<file path="src/rtl/can_ctrl_field_sequencer.sv">
// Walks the CAN/CAN FD arbitration and control fields one destuffed bit at a time
// and registers ID, IDE, RTR, EDL, BRS, ESI, DLC plus a one-per-frame classification.
module can_ctrl_field_sequencer #(
  parameter logic ENABLE_FD = 1'b1
) (
  input  logic        clk_i,
  input  logic        reset_i,
  input  logic        sp_i,
  input  logic        rx_bit_i,
  input  logic        stuff_bit_i,
  input  logic        sof_i,
  input  logic        abort_i,
  output logic [28:0] id_o,
  output logic        ide_o,
  output logic        rtr_o,
  output logic        edl_o,
  output logic        brs_o,
  output logic        esi_o,
  output logic [3:0]  dlc_o,
  output logic [1:0]  frame_type_o,
  output logic        hdr_valid_o,
  output logic        busy_o,
  output logic        form_err_o
);

  typedef enum logic [3:0] {
    S_IDLE, S_BID, S_R12, S_IDE, S_EID, S_ERTR, S_FDF,
    S_R0, S_RES, S_BRS, S_ESI, S_DLC, S_DONE
  } state_t;

  state_t      state_q, state_d;
  logic [4:0]  bitcnt_q, bitcnt_d;
  logic [28:0] id_q, id_d;
  logic        ide_q, ide_d;
  logic        rtr_tmp_q, rtr_tmp_d;
  logic        edl_q, edl_d;
  logic        brs_q, brs_d;
  logic        esi_q, esi_d;
  logic [3:0]  dlc_q, dlc_d;
  logic [1:0]  frame_type_q, frame_type_d;
  logic        hdr_valid_q, hdr_valid_d;
  logic        busy_q, busy_d;
  logic        form_err_q, form_err_d;
  logic        bit_ev;
  logic        fdf_bit;

  assign bit_ev  = sp_i & ~stuff_bit_i;
  // With FD disabled the FDF position is just a reserved bit.
  assign fdf_bit = rx_bit_i & ENABLE_FD;

  always_ff @(posedge clk_i or posedge reset_i) begin
    if (reset_i) begin
      state_q      <= S_IDLE;
      bitcnt_q     <= '0;
      id_q         <= '0;
      ide_q        <= 1'b0;
      rtr_tmp_q    <= 1'b0;
      edl_q        <= 1'b0;
      brs_q        <= 1'b0;
      esi_q        <= 1'b0;
      dlc_q        <= '0;
      frame_type_q <= '0;
      hdr_valid_q  <= 1'b0;
      busy_q       <= 1'b0;
      form_err_q   <= 1'b0;
    end else begin
      state_q      <= state_d;
      bitcnt_q     <= bitcnt_d;
      id_q         <= id_d;
      ide_q        <= ide_d;
      rtr_tmp_q    <= rtr_tmp_d;
      edl_q        <= edl_d;
      brs_q        <= brs_d;
      esi_q        <= esi_d;
      dlc_q        <= dlc_d;
      frame_type_q <= frame_type_d;
      hdr_valid_q  <= hdr_valid_d;
      busy_q       <= busy_d;
      form_err_q   <= form_err_d;
    end
  end

  always_comb begin
    state_d      = state_q;
    bitcnt_d     = bitcnt_q;
    id_d         = id_q;
    ide_d        = ide_q;
    rtr_tmp_d    = rtr_tmp_q;
    edl_d        = edl_q;
    brs_d        = brs_q;
    esi_d        = esi_q;
    dlc_d        = dlc_q;
    frame_type_d = frame_type_q;
    hdr_valid_d  = 1'b0;
    busy_d       = busy_q;
    form_err_d   = 1'b0;

    // Priority: abort, then sof, then bit events.
    if (abort_i) begin
      if (state_q != S_IDLE) begin
        state_d = S_IDLE;
        busy_d  = 1'b0;
      end
    end else if (sof_i) begin
      state_d      = S_BID;
      bitcnt_d     = '0;
      id_d         = '0;
      ide_d        = 1'b0;
      rtr_tmp_d    = 1'b0;
      edl_d        = 1'b0;
      brs_d        = 1'b0;
      esi_d        = 1'b0;
      dlc_d        = '0;
      frame_type_d = '0;
      busy_d       = 1'b1;
    end else if (bit_ev) begin
      unique case (state_q)
        S_IDLE: ;
        S_BID: begin
          id_d[28:18] = {id_q[27:18], rx_bit_i};
          bitcnt_d    = bitcnt_q + 5'd1;
          if (bitcnt_q == 5'd10) state_d = S_R12;
        end
        S_R12: begin
          rtr_tmp_d = rx_bit_i;
          state_d   = S_IDE;
        end
        S_IDE: begin
          ide_d   = rx_bit_i;
          state_d = rx_bit_i ? S_EID : S_FDF;
        end
        S_EID: begin
          id_d[17:0] = {id_q[16:0], rx_bit_i};
          bitcnt_d   = bitcnt_q + 5'd1;
          if (bitcnt_q == 5'd17) state_d = S_ERTR;
        end
        S_ERTR: begin
          rtr_tmp_d = rx_bit_i;
          state_d   = S_FDF;
        end
        S_FDF: begin
          edl_d = fdf_bit;
          if (fdf_bit)    state_d = S_RES;
          else if (ide_q) state_d = S_R0;
          else            state_d = S_DLC;
        end
        S_R0: state_d = S_DLC;
        S_RES: begin
          if (rx_bit_i) begin
            form_err_d = 1'b1;
            busy_d     = 1'b0;
            state_d    = S_IDLE;
          end else begin
            state_d = S_BRS;
          end
        end
        S_BRS: begin
          brs_d   = rx_bit_i;
          state_d = S_ESI;
        end
        S_ESI: begin
          esi_d   = rx_bit_i;
          state_d = S_DLC;
        end
        S_DLC: begin
          dlc_d    = {dlc_q[2:0], rx_bit_i};
          bitcnt_d = bitcnt_q + 5'd1;
          if (bitcnt_q == 5'd3) begin
            state_d      = S_DONE;
            hdr_valid_d  = 1'b1;
            busy_d       = 1'b0;
            frame_type_d = edl_q ? 2'b10 : (rtr_tmp_q ? 2'b01 : 2'b00);
          end
        end
        S_DONE: state_d = S_IDLE;
        default: state_d = S_IDLE;
      endcase
    end else if (state_q == S_DONE) begin
      state_d = S_IDLE;
    end

    if (state_d != state_q) bitcnt_d = '0;
  end

  assign id_o         = id_q;
  assign ide_o        = ide_q;
  // The RRS position of an FD frame carries no remote request.
  assign rtr_o        = rtr_tmp_q & ~edl_q;
  assign edl_o        = edl_q;
  assign brs_o        = brs_q;
  assign esi_o        = esi_q;
  assign dlc_o        = dlc_q;
  assign frame_type_o = frame_type_q;
  assign hdr_valid_o  = hdr_valid_q;
  assign busy_o       = busy_q;
  assign form_err_o   = form_err_q;

endmodule
</file>
<file path="config.mk">
export PLATFORM = asap7
export DESIGN_NAME = can_ctrl_field_sequencer
export DESIGN_NICKNAME = d
export VERILOG_FILES = /design/src/rtl/can_ctrl_field_sequencer.sv
export SDC_FILE = /design/constraint.sdc
export NUM_CORES = 1
export LEC_CHECK = 0
export BUFFER_PORTS_ARGS = -buffer_cell BUFx4_ASAP7_75t_R
export CAP_MARGIN = 20
export CORE_ASPECT_RATIO = 1.25
export CORE_MARGIN = 1.2
export CORE_UTILIZATION = 50
export CORNER = WC
export DETAILED_ROUTE_END_ITERATION = 8
export MAX_ROUTING_LAYER = M5
export PLACE_DENSITY = 0.73
export SLEW_MARGIN = 20
export SYNTH_ARGS = -nofsm -noshare
export SYNTH_HDL_FRONTEND = slang
export SYNTH_SLANG_ARGS = --single-unit
</file>
<file path="constraint.sdc">
# times in ps, capacitances in fF
create_clock -name clk_i -period 780 [get_ports clk_i]
set_clock_uncertainty 5 [all_clocks]
set_input_delay 39 -clock clk_i [delete_from_list [all_inputs] [get_ports clk_i]]
set_output_delay 39 -clock clk_i [all_outputs]
set_load 10 [all_outputs]
</file>
After elaboration in Yosys (flattened, before gate mapping)
Cells that the tools add are included.
{"block": "op_classes", "n_eq_ne": 20, "bitwise": 5, "n_mux": 63, "addsub": 1, "n_reduce_logical": 30}
{"cell": "$mux W29", "count": 2}
{"cell": "$mux W4", "count": 14}
{"cell": "$pmux W4 S11", "count": 1}
{"cell": "$mux W1", "count": 32}
{"cell": "$reduce_and A3 Y1", "count": 9}
{"cell": "$mux W5", "count": 5}
{"cell": "$eq A4 B4 Y1 const B", "count": 5}
{"cell": "$reduce_bool A2 Y1", "count": 10}
{"cell": "$mux W18", "count": 1}
{"cell": "$eq A4 B3 Y1 const B", "count": 4}
{"cell": "$mux W2", "count": 6}
{"cell": "$mux W11", "count": 1}
{"cell": "$reduce_bool A3 Y1", "count": 3}
{"cell": "$eq A4 B2 Y1 const B", "count": 2}
{"cell": "$ne A4 B4 Y1 const B", "count": 2}
{"cell": "$reduce_bool A4 Y1", "count": 2}
{"cell": "$add A5 B1 Y5 const B", "count": 1}
{"cell": "$eq A5 B2 Y1 const B", "count": 1}
{"cell": "$eq A5 B4 Y1 const B", "count": 1}
{"cell": "$eq A5 B5 Y1 const B", "count": 1}
{"cell": "$reduce_and A5 Y1", "count": 1}
{"cell": "$eq A4 B1 Y1 const B", "count": 1}
{"cell": "$logic_not A4 Y1", "count": 1}
{"cell": "$ne A2 B1 Y1 const B", "count": 2}
{"cell": "7 further kinds", "count": 11}
{"block": "word_totals", "out_inout_bits": 43, "register_bits": 52, "elab_cells": 133, "input_bits": 7}

Logic depth before layout (Yosys ltp)
{"block": "logic_depth", "ltp_word": 9, "depth_mapped": 10, "depth_no_buf": 7}

Least setup slack after synthesis
Ideal clock, no wire load.
{"block": "synth_timing", "path_type": "reg-to-reg", "from": "reg state_q[2]", "to": "reg bitcnt_q[2]", "n_path_buf": 1, "setup_ps": 36.0, "path_stages_with_launch": 8, "t_arrival_ps": 474.0, "setup_slack_ps": 265.0, "path_cell_list": "DFFASRHQNx1 BUFx2 AND4x1 AOI221x1 OA211x2 AOI211x1 OA211x2 AND5x2"}
{"block": "synth_between", "elab_chain_len": 9, "word_cells_on_any_way": 31}
{"item": "from (decl)", "line": "31", "source": "state_t state_q, state_d;"}
{"item": "from (signal assigned)", "line": "67", "source": "state_q <= state_d;"}
{"item": "$eq A4 B4 Y1 or $eq A4 B3 Y1 (tied branches)", "line": "117", "source": "unique case (state_q)"}
{"item": "$reduce_or A2 Y1 (no line)"}
{"item": "$pmux W4 S11", "line": "117"}
{"item": "$mux W4", "line": "116", "source": "end else if (bit_ev) begin"}
{"item": "$mux W4", "line": "104", "source": "end else if (sof_i) begin"}
{"item": "$mux W4", "line": "99", "source": "if (abort_i) begin"}
{"item": "$ne A4 B4 Y1", "line": "182", "source": "if (state_d != state_q) bitcnt_d = '0;"}
{"item": "$ne A2 B1 Y1 (no line) or $reduce_bool A3 Y1 (tied branches)"}
{"item": "$reduce_and A3 Y1 (no line)"}
{"item": "to (signal assigned)", "line": "68", "source": "bitcnt_q <= bitcnt_d;"}
{"item": "to (decl)", "line": "32", "source": "logic [4:0] bitcnt_q, bitcnt_d;"}
Several ways; a longest one is shown, not always the timed one.
A chain may end at the register's enable or synchronous reset.

Worst setup path after layout
{"block": "layout_timing", "from": "reg state_q[3]", "to": "reg bitcnt_q[2]"}
Same word-level chain as after synthesis.

==> summary.txt <==
FF/Latch Area: 19.7 um^2
Port Buffer Count: 49
M2 GRT Util: 17.1%
CP arrival: 678 ps
Synth area leaders: DFFASRHQNx1 46%, OAI22x1 9.1%, INVx1 5.8%, AO21x1 4.9%, AND2x2 3.2%
Buf/Inv on CP: 1
Routed WL per cell: 1.75 um
clk slew on worst S/H paths: 75 ps
WL final: 830 um
Least-Margin Pin Slew: 244 ps
DRT Pass-1 Iters: 3
via count: 3152
Avg Inst Size Synth: 0.144 um^2
Std-Cell Rows: 37
CP max stage cell: DFFASRHQNx1
synthesis-to-layout area growth: 20.4%
Final Cycle Share: 79.2%
WP data required: 840 ps
DRC: 0
M2 wire length: 281 um
Top delay family on crit path: compound AO/OA/AOI/OAI gates
Synth top area share: 45.6%
CTS Buf Count: 5
Post-Synthesis Cells: 300
vias in the first global route: 2808
critical path type: reg -> reg
Pins Over Slew Limit: 0
Achievable Freq: 1.62 GHz
effective utilization at floorplan: 52.4%
final setup TNS: 0 ps
Final nets: 406
YS warnings: 1
Total GRT Usage: 9.95%
area of the multi-input gates: 18.5 um^2
commonest non-fill, non-tap cell in the layout: INVx1
M3 Routed Length: 420 um
Clock Sinks: 52
FFs w/ async S/R, synth: 100%
outcome: finished clean
1st-iter DRT viols: 84
Antenna Violating Nets Remaining: 0
Worst setup SP type: flip-flop
crit-path most repeated cell: OA211x2
Final Hold Viols: 0
mean number of vias per cell: 6.65
share of cells above drive strength 1: 27.0%
area leader, netlist: DFFASRHQNx1
Worst path max stage delay: 167 ps
H-tree depth: 2
chip height: 12.8 um
Max VDD drop: 675 uV
HP Class: in -> async
Seq cells post-synth: 52
Cell variety after synth: 36
Slew Limit Headroom: 23.7%
CP Max Fanout: 14
max-cap violations: 0
ant diodes: 0
main flop type after synthesis: DFFASRHQNx1
DIE WIDTH: 10.7 um
Post-Syn Area: 43.2 um^2
RSZ-0062 raised after global routing: false
Skew-Pair Late Insertion Delay: 90 ps
most frequent cells in the layout: 56 x INVx1, 52 x DFFASRHQNx1, 52 x TIEHIx1
leakage power: 607 nW
placer congestion estimate: 0.577
minimum clock period: 618 ps
Die ar.: 137 um^2
M3 usage: 15.5%
clock buffer depth: 2
core area: 82.5 um^2
gr busiest metal: M2
largest net degree at the start of global routing: 29
Fillers: 432
GRT overflow: 0
first-pass GRT wire length: 1.38 mm
CTS tree: built
worst-path cell chain: INVx1 > AND4x1 > AOI221x1 > OA211x2 > AOI211x1 > OA211x2 > AND5x2
wire length on M4: 101 um
final setup violation count: 0
post-layout util: 63.1%
clock root cell: BUFx2
CTS-repair resized insts: 0
Post-DP HPWL: 628 um
critical path endpoint category: flip-flop
I/O Pins: 50
hold_ws: 10.1 ps
pwr/cell area: 1820 nW/um^2
M4 Use GR: 2.40%
register area share after synthesis: 45.6%
[stage by stage]
| stage | instances | power, W | setup WS [ps] | cell area, um^2 |
|---|---|---|---|---|
| 2_1_floorplan | 351 | 0.0000617 | 265 | 45.4 |
| 3_3_place_gp | 458 | 0.0000651 | 186 | 50.6 |
| 3_5_place_dp | 460 | 0.0000652 | 180 | 50.8 |
| 4_1_cts | 472 | 0.0000947 | 170 | 51.8 |
| 5_1_grt | 474 | 0.0000979 | 147 | 52.1 |
| 6_report | 474 | 0.0000945 | 162 | 52.1 |
[layer usage]
layer	up-vias	share of wire (%)
M2	1734	34
M3	219	51
M7	-	0
M4	31	12
M6	0	0
M5	0	3.1
M1	1168	-
[worst paths after layout]
kind / start / slack (ps) / cells after the start / endpoint
setup / recovery: state_q[3] / 162 / 7 / bitcnt_q[2]
hold / removal: reset_i / 10 / 3 / bitcnt_q[4]
setup reg to reg: state_q[3] / 162 / 7 / bitcnt_q[2]
hold reg to reg: id_o[7] / 77 / 1 / id_o[8]
max in group asynchronous: reset_i / 575 / 4 / busy_o
min in group clk_i: rx_bit_i / 22 / 3 / form_err_o
[cells by family (layout without fill, tap and decap cells)]
| logic type | after synthesis | after routing | share of synthesized area, % |
|---|---|---|---|
| xor+xnor | 4 | 4 | 1.52 |
| other cells | 1 | 52 | 0.101 |
| buf+inv | 78 | 127 | 11.4 |
| compound gates | 82 | 82 | 22.8 |
| simple gates | 83 | 83 | 18.5 |
| flops | 52 | 52 | 45.6 |
[tightest hold or removal path, stage by stage]
cell,delay (ps)
BUFx2,23
BUFx4,38
INVx2,67
[synthesized netlist by cell type (2+ instances only)]
cell type     n
AO32x1        7
OR4x1         3
XNOR2x2       3
AND2x2       16
OAI22x1      27
AND4x1        9
AOI21x1       2
OR5x1         2
NOR3x1        2
NAND2x1      12
OR3x1         8
BUFx2        12
AOI211x1      2
OAI21x1       4
AND4x2        2
BUFx12f       4
OR2x2         2
AO21x1       24
OA211x2       7
NOR2x1       11
AND3x1       13
DFFASRHQNx1  52
AO221x1       3
OA21x2        5
INVx1        57
[sequential cells by signal (all words and copies together), names as in the netlist]
| signal | count |
|---|---|
| id_o | 29 |
| bitcnt_q | 5 |
| dlc_o | 4 |
| state_q | 4 |
| frame_type_o | 2 |
| brs_o | 1 |
| busy_o | 1 |
| edl_o | 1 |
| esi_o | 1 |
| form_err_o | 1 |
| hdr_valid_o | 1 |
| ide_o | 1 |
| rtr_tmp_q | 1 |
[what timing repair did]
item,4_1_cts,5_1_grt
setup buffers,0,0
endpoints found under the hold margin,27,0
hold buffers,4,0
[power by group]
group | total (W) | internal, W | switching (W)
Combinational | 0.0000254 | 0.00000870 | 0.0000162
Clock | 0.0000299 | 0.00000975 | 0.0000202
Sequential | 0.0000392 | 0.0000372 | 0.00000191
Total | 0.0000945 | 0.0000556 | 0.0000383
[final cells by class]
type	instances	area share, %
clock inverter	2	0.336
timing repair buffer	59	11.3
sequential	52	37.9
tie	52	4.37
tap	74	4.15
inverter	60	5.38
clock buffer	6	1.04
multi-input combinational	169	35.6
(Power assumes the default switching activity.)
